File: src/rtl/mux_pkg.sv
// Shared definitions for the registered stream multiplexer.
// Holds mode encodings and the rotate-priority pick function.
package mux_pkg;

  localparam logic MODE_FIXED = 1'b0;
  localparam logic MODE_RR    = 1'b1;
  localparam int   MAX_N      = 16;

  typedef struct packed {
    logic       found;
    logic [3:0] idx;
  } pick_t;

  function automatic pick_t rr_pick(
    input logic [MAX_N-1:0] valid,
    input logic [3:0]       ptr,
    input int               n
  );
    pick_t p;
    int    j;
    p = '0;
    for (int k = 0; k < MAX_N; k++) begin
      j = int'(ptr) + k;
      if (j >= n) j -= n;
      if (k < n && !p.found && valid[4'(j)]) begin
        p.found = 1'b1;
        p.idx   = 4'(j);
      end
    end
    return p;
  endfunction

endpackage

File: src/rtl/mux_rr_stream_pick.sv
// Rotate-priority encoder: first valid channel at or after ptr.
// Purely combinational so it can be exercised on its own.
module rr_priority_pick
  import mux_pkg::*;
#(
  parameter  int N    = 8,
  localparam int SELW = $clog2(N)
) (
  input  logic [N-1:0]    in_valid,
  input  logic [SELW-1:0] ptr,
  output logic [SELW-1:0] idx,
  output logic            found
);

  pick_t p;

  always_comb begin
    p     = rr_pick(16'(in_valid), 4'(ptr), N);
    idx   = SELW'(p.idx);
    found = p.found;
  end

endmodule

File: src/rtl/mux_rr_stream.sv
// N-channel valid/ready mux with fixed-select or round-robin grant
// feeding one output register that refills in the cycle it drains.
module mux_rr_stream
  import mux_pkg::*;
#(
  parameter  int N     = 8,
  parameter  int WIDTH = 8,
  localparam int SELW  = $clog2(N)
) (
  input  logic                 clk,
  input  logic                 rst,
  input  logic                 mode,
  input  logic [SELW-1:0]      sel,
  input  logic [N-1:0]         in_valid,
  input  logic [N*WIDTH-1:0]   in_data,
  output logic [N-1:0]         in_ready,
  output logic                 out_valid,
  output logic [WIDTH-1:0]     out_data,
  output logic [SELW-1:0]      out_ch,
  input  logic                 out_ready
);

  localparam int VW = 1 << SELW;

  logic [SELW-1:0] ptr;
  logic [SELW-1:0] rr_idx;
  logic            rr_found;
  logic [SELW-1:0] grant;
  logic            granted;
  logic            load;
  logic            xfer;
  logic [VW-1:0]   vpad;

  // Padding lets sel index safely even when sel >= N.
  assign vpad = VW'(in_valid);

  rr_priority_pick #(.N(N)) u_pick (
    .in_valid (in_valid),
    .ptr      (ptr),
    .idx      (rr_idx),
    .found    (rr_found)
  );

  always_comb begin
    grant   = '0;
    granted = 1'b0;
    if (mode == MODE_RR) begin
      grant   = rr_idx;
      granted = rr_found;
    end else if (int'(sel) < N && vpad[sel]) begin
      grant   = sel;
      granted = 1'b1;
    end
  end

  assign load     = !out_valid || out_ready;
  assign xfer     = !rst && load && granted;
  assign in_ready = xfer ? N'(1) << grant : '0;

  always_ff @(posedge clk) begin
    if (rst) begin
      out_valid <= 1'b0;
      out_data  <= '0;
      out_ch    <= '0;
      ptr       <= '0;
    end else if (load) begin
      out_valid <= granted;
      if (granted) begin
        out_data <= in_data[grant*WIDTH +: WIDTH];
        out_ch   <= grant;
        if (mode == MODE_RR)
          ptr <= (grant == SELW'(N-1)) ? '0 : grant + 1'b1;
      end
    end
  end

endmodule

File: config.mk
export PLATFORM = asap7
export DESIGN_NAME = mux_rr_stream
export DESIGN_NICKNAME = d
export VERILOG_FILES = /design/src/rtl/mux_pkg.sv /design/src/rtl/mux_rr_stream_pick.sv /design/src/rtl/mux_rr_stream.sv
export SDC_FILE = /design/constraint.sdc
export NUM_CORES = 1
export LEC_CHECK = 0
export CORE_MARGIN = 2
export CORE_UTILIZATION = 45
export CORNER = BC
export DETAILED_ROUTE_END_ITERATION = 10
export DONT_BUFFER_PORTS = 1
export PLACE_DENSITY = 0.58
export REMOVE_ABC_BUFFERS = 1
export SYNTH_ARGS = -nofsm -noshare
export SYNTH_HDL_FRONTEND = slang
export SYNTH_SLANG_ARGS = --single-unit
File: constraint.sdc
# times in ps, capacitances in fF
create_clock -name clk -period 440 [get_ports clk]
set_input_delay 22 -clock clk [delete_from_list [all_inputs] [get_ports clk]]
set_output_delay 22 -clock clk [all_outputs]
set_load 2 [all_outputs]
==> results of run 1 <==
==> per-layer routing <==
metal  track usage  up-vias  wire (microns)
M5         0.02865        2              74
M7               0        -               0
M1               -     1113               -
M6               0        0               0
M2          0.1464     1527             340
M4         0.02894       70             109
M3          0.1248      229             405
==> worst reg2reg max path, stage by stage, from the launching register on <==
cell,delay (ps)
DFFHQNx1,53
BUFx6f,27
NOR2x1,24
XNOR2x2,31
OR3x1,29
OA211x2,41
AND5x1,21
OA31x2,17
AOI21x1,45
INVx1,44
OA211x2,44
OAI21x1,9
AO32x1,18
==> worst paths after layout <==
check,endpoint,cells after the start,start,slack [ps]
hold / removal,ptr[1],2,rst,1
hold reg to reg,out_data[2],2,out_data[2],51
setup / recovery,in_ready[3],10,ptr[0],19
setup reg to reg,out_data[4],12,ptr[0],31
==> state kept, by name, summed over array words and instances, names as in the netlist <==
signal / flops
out_data: 8
out_ch: 3
ptr: 3
out_valid: 1
==> cells in the final DEF, fill, tap and decap left out, types with 2 or more instances in the layout <==
| master | count |
|---|---|
| NAND2x1 | 24 |
| BUFx2 | 6 |
| OR4x1 | 2 |
| OA21x2 | 6 |
| NOR3x1 | 4 |
| AND3x1 | 16 |
| OR3x1 | 10 |
| OR2x2 | 6 |
| AOI221x1 | 2 |
| AO32x1 | 9 |
| AND4x1 | 2 |
| AO21x1 | 31 |
| NOR2x1 | 9 |
| AOI22x1 | 3 |
| AND2x2 | 28 |
| AOI21x1 | 4 |
| BUFx3 | 3 |
| AO211x2 | 2 |
| XNOR2x2 | 6 |
| OAI21x1 | 7 |
| OA211x2 | 28 |
| AO221x1 | 15 |
| NAND3x1 | 2 |
| INVx1 | 32 |
| NOR2x2 | 2 |
| AO22x1 | 9 |
| DFFHQNx1 | 15 |
| AND5x1 | 2 |
==> cells by family (layout without fill, tap and decap cells) <==
group / Yosys count / after routing / share of synthesized area
compound gates: 123 / 123 / 0.4449
simple gates: 108 / 108 / 0.3051
buf+inv: 49 / 42 / 0.09003
flops: 15 / 15 / 0.1311
xor+xnor: 6 / 6 / 0.02885
==> power by group <==
group / internal (mW) / total, mW / switching (mW) / leakage [nW]
Clock: 0.0121 / 0.0293 / 0.0172 / 0.174
Combinational: 0.132 / 0.280 / 0.148 / 17.9
Sequential: 0.0675 / 0.0731 / 0.00562 / 2.42
Total: 0.212 / 0.382 / 0.170 / 20.5
==> area by class of cell <==
class                   count  area [sq um]
clock buffers               4        0.2916
fillers                   414         37.00
inverters                  32         1.400
multi-input cells         237         25.98
flip-flops and latches     15         4.374
well taps                  62         1.808
repair buffers              6        0.5540
==> through the flow <==
step	area [sq um]	utilization	std cells	power (mW)	hold slack, ps
2_1_floorplan	31.76	-	284	0.3245	18.32
3_3_place_gp	33.97	0.4757	350	0.3541	18.79
3_5_place_dp	33.97	0.4757	350	0.3546	18.89
4_1_cts	34.41	0.4818	356	0.3827	0.1959
5_1_grt	34.41	0.4818	356	0.3980	0.5147
6_report	34.41	0.4818	356	0.3824	1.277
==> what timing repair did <==
| action | in CTS | in global routing |
|---|---|---|
| hold buffers | 2 | 0 |
| endpoints found under the hold margin | 1 | 0 |
| endpoints found under the setup margin | 0 | 0 |
==> impl_results.md, run 1 <==
* All-Layer GR Usage at 0.06726
* Gr ovfl total at 0
* Hold Vio Cnt, Final at 0
* Worst rel slew slack at 0.6140
* Count leader, synth: INVx1
* Peak ir drop on the vdd network at around 0.0017 V
* Clock network latency to the later pin of the worst-skew pair at 32 ps
* Count of final setup violators at 0
* Instance count of the mapped netlist at 301
* Unrepaired setup endpoints after global routing: no
* Final worst slack at 19.23 ps
* Drt first pass iters at 3
* Kind of start point of the critical path: flop
* Post-detailed-route wirelength per cell at 2.612 microns
* Share of layout cells above drive strength 1 at 0.3197
* Number of storage elements in the synthesis netlist at 15
* Count of input and output buffers at 0
* First-pass GRT wire length at 1417 microns
* Reported leakage power at between 20 and 25 nW
* CP peak stage delay at 53 ps
* Critical path class: flop to output port
* Critical path data required time at 418 ps
* GPL Wtd Cong at 0.5692
* Number of diodes at 0
* Transition time of the tightest slew-check pin at 123.5 ps
* Final critical-path share of the clock period at 0.9563
* Deepest clock path buffer count at 2
* Total CTS buffers at 3
* Max frequency at 2.377 GHz
* Top_reg_cell synth: DFFHQNx1
* Synthesis-to-finish area growth at 3.147%
* Wire length after detailed routing at just over 900 microns
* CTS H-tree lvls at 1
* Count of max-cap constraint violations at 0
* Worst-case setup slack after placement at 33.91 ps
* Cell area after technology mapping at ~33 sq um
* Drt initial violations at 74
* Die Width at 12.61 microns
* Part of the Yosys area used for sequential elements at 0.1311
* Post-layout min period at 420.8 ps
* Path class of the lowest-slack min-delay path: primary input to flop
* Post-CTS sizing at 0
* Post-detailed-route DRC marker count at 0
* Element type at the critical path end: output port
* # rows at 31
* Number of buffer and inverter instances along the worst setup path at 1
* TritonCTS sink count at 15
* Synth cell count leaders: INVx1 (32), AO21x1 (31), AND2x2 (28), OA211x2 (28), NAND2x1 (24)
* Floorplan core area at 71.41 sq um
* Kind of cell adding the most delay to the critical path: simple AND/OR/NAND/NOR gates
* Vias in the first global route at 2657
* Ordered list of cells on the worst path: BUFx6f, NOR2x1, XNOR2x2, OR3x1, OA211x2, AND5x1, OR4x1, OAI21x1, NOR2x2, AND3x1
* Effective utilization at floorplan at 0.4671
* Total half-perimeter wirelength after legalization and detailed placement at a little under 800 microns
* Main area contributors after synthesis: DFFHQNx1 (13%), OA211x2 (9.8%), AO21x1 (8.1%), AND2x2 (7.3%), AO221x1 (6.6%)
* Proportion of synthesized flip-flops having asynchronous set or reset at 0
* Mean number of vias per cell at 8.261
* Count of unique library cells instantiated by Yosys at 38
* Setup repair bufs after CTS at 0
* Mapped Avg Cell Area at 0.1108 sq um
* DIE AREA at 159.0 sq um
* Power per standard cell area at 11110 nW/um^2
* Residual antenna-violating net count after detailed routing at 0
* TritonCTS clock tree: built
* Count of yosys warnings during synthesis at 1
* Final TNS setup at 0 ps
* Die height at 12.61 microns
* Area share of the largest cell type after synthesis at 0.1311
* Library cell with the largest summed area after synthesis: DFFHQNx1
* Pin count of the biggest net entering global routing at 28
* Final Net Count at 374
* Clock tree root buffer cell: BUFx2
* Number of top-level pins at about 100
* Slowest cell on the critical path: DFFHQNx1
* Clock tree skew after final layout at 2.096 ps
* Number of vias in the routed layout at 2941
* Final max-slew violation count at 0
* Worst path arrival time at around 400 ps
* Clock slew at the register clock pins of the worst setup and hold paths at roughly 20 ps
* CP max FO at 27
* Run status: complete, no violations
Power figures use the tool's default switching activity.
==> run 2, diff against run 1 <==
--- a/config.mk
+++ b/config.mk
@@ -14,4 +14,6 @@
 export REMOVE_ABC_BUFFERS = 1
 export SYNTH_ARGS = -nofsm -noshare
 export SYNTH_HDL_FRONTEND = slang
+export SYNTH_HIERARCHICAL = 1
+export SYNTH_MINIMUM_KEEP_SIZE = 0
 export SYNTH_SLANG_ARGS = --single-unit
==> impl_results.md, run 2 <==
* Count of yosys warnings during synthesis at 33
* Clock slew at the register clock pins of the worst setup and hold paths at between 20 and 25 ps
* Reported leakage power at 23.68 nW
* Element type at the critical path end: output port
* Floorplan core area at 75.58 sq um
* Most common cell after layout, fill and taps aside: INVx1
* Power per standard cell area at approximately 11000 nW/um^2
* Gr ovfl total at 0
* Count of max-cap constraint violations at 0
* Residual antenna-violating net count after detailed routing at 0
* Synthesis-to-finish area growth at 3.950%
* Number of diodes at 0
* Number of top-level pins at a little under 100
* Critical path data required time at 418 ps
* M3 routed WL at 396 microns
* Instance count of the mapped netlist at 331
* Cell Area, Placed at 35.56 sq um
* Post-route cell area at 36.45 sq um
* Max frequency at 2.349 GHz
* Most frequent cells in the layout: INVx1 (32), AND3x1 (31), OA211x2 (31)
* Top Registers: out_data x8, out_ch x3, ptr x3
* Count of unique library cells instantiated by Yosys at 40
* Mapped Avg Cell Area at 0.1059 sq um
* Post-detailed-route DRC marker count at 0
* Count leader, synth: INVx1
* Post-detailed-route wirelength per cell at about 2.6 microns
* Final Net Count at 407
* Top_reg_cell synth: DFFHQNx1
* Count of input and output buffers at 0
* Worst path arrival time at 404 ps
* Hold slack at 5.220 ps
* Path class of the lowest-slack min-delay path: primary input to flop
* Number of vias in the routed layout at about 3200
* Vias in the first global route at approximately 2800
* Cell area after technology mapping at 35.07 sq um
* Transition time of the tightest slew-check pin at 107.6 ps
* Core utilization of the finished layout at 0.4823
* Clock network latency to the later pin of the worst-skew pair at approximately 33 ps
* Area share of the largest cell type after synthesis at 0.1247
* Clock tree root buffer cell: BUFx2
* Total CTS buffers at 3
* Clock tree skew after final layout at between 2 and 2.5 ps
* Flip-flop count of the largest register, all copies and words added at 8
* Post-layout min period at approximately 430 ps
* Part of the Yosys area used for sequential elements at 0.1247
* Top layer in use: M5
* Final critical-path share of the clock period at 0.9674
* First-pass GRT wire length at 1509 microns
* Die height at between 10 and 15 microns
* Routed length on M2 at 370 microns
* WL M4 at between 150 and 200 microns
* Die Width at between 10 and 15 microns
* Critical path class: flop to output port
* Drt initial violations at 118
* TritonCTS sink count at 15
* Main area contributors after synthesis: DFFHQNx1 (12%), OA211x2 (10%), AND3x1 (7.7%), AO21x1 (7.5%), NAND2x1 (7.0%)
* CP max FO at 26
* Share of layout cells above drive strength 1 at 0.3670
* Hold Vio Cnt, Final at 0
* PnR Total Power at about 410 uW
* GPL Wtd Cong at around 0.56
* All-Layer GR Usage at 0.07124
* Total half-perimeter wirelength after legalization and detailed placement at 843.6 microns
* Deepest clock path buffer count at 2
* DIE AREA at 164.5 sq um
* Unrepaired setup endpoints after global routing: no
* Mean number of vias per cell at 8.199
* Worst rel slew slack at 0.6636
* # rows at 32
* Synth cell count leaders: INVx1 (33), AND3x1 (31), OA211x2 (31)
* Run status: complete, no violations
* Number of storage elements in the synthesis netlist at 15
* CTS H-tree lvls at 1
* TritonCTS clock tree: built
* Final max-slew violation count at 0
* Effective utilization at floorplan at 0.4639
* Drt first pass iters at 4
* Library cell with the largest summed area after synthesis: DFFHQNx1
* Proportion of synthesized flip-flops having asynchronous set or reset at 0
* Register name with the most flops: out_data
* Peak ir drop on the vdd network at about 0.0019 V
* Wire length after detailed routing at around 1000 microns
* Pin count of the biggest net entering global routing at 27
* Count of final setup violators at 0
* Kind of start point of the critical path: flop
[run 2: power breakdown]
group	internal (mW)	total, mW	leakage, nW	switching [mW]
clock network	0.0245	0.0435	0.359	0.0189
registers	0.0687	0.0732	2.41	0.00449
logic	0.143	0.297	20.9	0.153
[run 2: final timing paths]
kind,start,endpoint,slack [ps],cells after the start
setup / recovery,ptr[0],in_ready[6],14,13
setup reg to reg,ptr[0],out_data[3],25,15
hold reg to reg,out_data[0],out_data[0],52,2
hold / removal,in_data[28],out_data[4],5,2
[run 2: per-layer routing]
layer	up-vias	GRT usage
M1	1216	-
M2	1649	0.1524
M3	261	0.1195
M4	80	0.04760
M5	0	0.03293
M6	0	0
M7	-	0
[run 2: cells by family (layout without fill, tap and decap cells)]
family,count (synthesis),in the layout,synth area share
DFF,15,15,0.1247
AOI/OAI and AO/OA,123,123,0.3958
and+or+nand+nor,128,128,0.3364
buffers and inverters,58,54,0.1110
xor gates and xnor gates,7,7,0.03202
[run 2: timing repair]
item	CTS	global route
hold buffers	2	0
setup buffers	0	3
hold endpoints to repair	1	0
endpoints found under the setup margin	0	8
gates resized for setup	0	2
[run 2: layout make-up]
class / count / area (sq um)
clock buffer: 4 / 0.4520
fill: 450 / 39.13
timing repair buffer: 16 / 1.429
sequential: 15 / 4.374
inverter: 34 / 1.516
multi-input combinational: 258 / 26.81
tap: 64 / 1.866
[run 2: critical path, cell delays in order, from the launching register on]
cell	delay (ps)
DFFHQNx1	43
INVx1	12
BUFx3	29
NAND2x1	20
OA21x2	22
OA22x2	20
AND3x1	29
AND4x2	41
AND4x1	24
OR4x1	12
AO22x1	21
AO21x1	25
AND3x2	37
AND3x1	25
[run 2: metrics by stage]
step	setup slack [ps]	cells	setup TNS (ps)
floorplan	-31.75	307	-256.8
CTS	8.310	388	0
detailed placement	26.39	382	0
finish	14.35	391	0
global route	3.144	391	0
global placement	31.60	382	0
==> run 3, diff against run 2 <==
--- a/config.mk
+++ b/config.mk
@@ -5,12 +5,14 @@
 export SDC_FILE = /design/constraint.sdc
 export NUM_CORES = 1
 export LEC_CHECK = 0
+export CELL_PAD_IN_SITES_DETAIL_PLACEMENT = 1
+export CELL_PAD_IN_SITES_GLOBAL_PLACEMENT = 2
 export CORE_MARGIN = 2
-export CORE_UTILIZATION = 45
+export CORE_UTILIZATION = 37
 export CORNER = BC
 export DETAILED_ROUTE_END_ITERATION = 10
 export DONT_BUFFER_PORTS = 1
-export PLACE_DENSITY = 0.58
+export PLACE_DENSITY = 0.79
 export REMOVE_ABC_BUFFERS = 1
 export SYNTH_ARGS = -nofsm -noshare
 export SYNTH_HDL_FRONTEND = slang
==> impl_results.md, run 3 (synthesized netlist as in run 2, its figures left out) <==
* Total CTS buffers at 3
* Final critical-path share of the clock period at 0.9551
* Register name with the most flops: out_data
* Hold slack at 6.110 ps
* Cell type with the highest occurrence count on the critical path: OA211x2
* All-Layer GR Usage at 0.06603
* Critical path data required time at 418 ps
* Kind of start point of the critical path: flop
* Clock tree root buffer cell: BUFx2
* Multi-input gate area at 26.83 sq um
* Final max-slew violation count at 0
* Clock network latency to the later pin of the worst-skew pair at 33 ps
* Count of input and output buffers at 0
* Die height at 13.73 microns
* Reported leakage power at 23.25 nW
* Worst reg2reg path startpoint: ptr[1]
* GPL Wtd Cong at 0.5640
* Clock slew at the register clock pins of the worst setup and hold paths at approximately 22 ps
* CTS H-tree lvls at 1
* Ordered list of cells on the worst path: INVx1, INVx2, OA211x2, OR3x2, OA211x2, OA211x2, OA21x2, OR4x1, AO22x1, AOI21x1, AND2x2, AND3x1
* Max frequency at between 2 and 2.5 GHz
* Number of diodes at 0
* Most common cell after layout, fill and taps aside: INVx1
* Total half-perimeter wirelength after legalization and detailed placement at 905.5 microns
* Gr ovfl total at 0
* Vias in the first global route at 2920
* Synthesis-to-finish area growth at 3.201%
* Post-route cell area at 36.19 sq um
* Count of max-cap constraint violations at 0
* Unrepaired setup endpoints after global routing: no
* TritonCTS clock tree: built
* Worst path arrival time at roughly 400 ps
* Cell Area, Placed at 35.71 sq um
* Post-detailed-route wirelength per cell at 2.761 microns
* Residual antenna-violating net count after detailed routing at 0
* Worst hold path startpoint: in_data[28]
* Top Registers: out_data x8, out_ch x3, ptr x3
* Setup repair bufs after CTS at 0
* Most frequent cells in the layout: INVx1 (32), AND3x1 (31), OA211x2 (31)
* Run status: complete, no violations
* # rows at 35
* Start point of the critical path: ptr[1]
* Post-layout min period at 420.2 ps
* Combined flip-flop and latch cell area at 4.374 sq um
* PnR Total Power at 396.0 uW
* Effective utilization at floorplan at 0.3839
* Drt first pass iters at 3
* Floorplan core area at 91.34 sq um
* Count of final setup violators at 0
* Final Net Count at 403
* Die Width at between 10 and 15 microns
* Peak ir drop on the vdd network at 0.002282 V
* Transition time of the tightest slew-check pin at roughly 110 ps
* Number of vias in the routed layout at between 3000 and 4000
* CP max FO at 14
* DIE AREA at between 150 and 200 sq um
* Flip-flop count of the largest register, all copies and words added at 8
* Power per standard cell area at roughly 11000 nW/um^2
* Hold Vio Cnt, Final at 0
* Pin count of the biggest net entering global routing at 28
* Worst rel slew slack at 0.6456
* TritonCTS sink count at 15
* Clock tree skew after final layout at 2.848 ps
* Deepest clock path buffer count at 2
* Worst-case setup slack after placement at 13.54 ps
* Drt initial violations at 85
* Core utilization of the finished layout at 0.3962
* Number of top-level pins at 99
* Slowest cell on the critical path: DFFHQNx1
* Element type at the critical path end: output port
* Wire length after detailed routing at 1085 microns
* Critical path class: flop to output port
* CP peak stage delay at roughly 42 ps
* Path class of the lowest-slack min-delay path: primary input to flop
* Post-detailed-route DRC marker count at 0
* Mean number of vias per cell at approximately 8.1
* Final worst slack at 19.76 ps
* First-pass GRT wire length at 1630 microns
* Number of filler instances in the final layout at 618
* Share of layout cells above drive strength 1 at 0.3622
## run 3: worst paths after layout
path | cells after the start | slack [ps] | endpoint
min reg2reg | 2 | 52 | out_data[6]
max | 12 | 20 | in_ready[5]
min | 2 | 6 | out_data[4]
max reg2reg | 14 | 37 | out_data[2]
## run 3: final cells by class
type,instances,area share
repair buffers,12,0.03143
clock buffers,4,0.008058
flip-flops and latches,15,0.1209
inverters,34,0.04190
well taps,70,0.05641
multi-input cells,258,0.7413
## run 3: where the power goes
part	internal, mW	switching, mW	leakage, nW
Sequential	0.0688	0.00437	2.41
Combinational	0.140	0.153	20.7
Clock	0.0122	0.0178	0.174
## run 3: layer usage
metal,part of all wire,GRT usage,wire length [microns]
M2,0.39,0.1500,425
M3,0.41,0.1131,445
M4,0.12,0.03646,131
M5,0.076,0.02551,83
M6,0,0,0
M7,0,0,0
## run 3: through the flow
step           setup TNS [ps]  cells
6_report                    0    393
5_1_grt                     0    393
4_1_cts                     0    393
3_5_place_dp                0    387
3_3_place_gp                0    387
2_1_floorplan          -256.8    307
## run 3: worst max-delay path, delay by kind of cell, from the launching register on
family / cells / cell delay (ps)
AO/OA/AOI/OAI: 6 / 163
buffers and inverters: 2 / 46
flip-flops: 1 / 42
AND/OR/NAND/NOR: 4 / 109
## run 3: what timing repair did
item                                    CTS  global route
pin swaps                                 0             0
hold buffers                              2             0
hold endpoints to repair                  1             0
endpoints found under the setup margin    2            10
resized for setup                         1             2
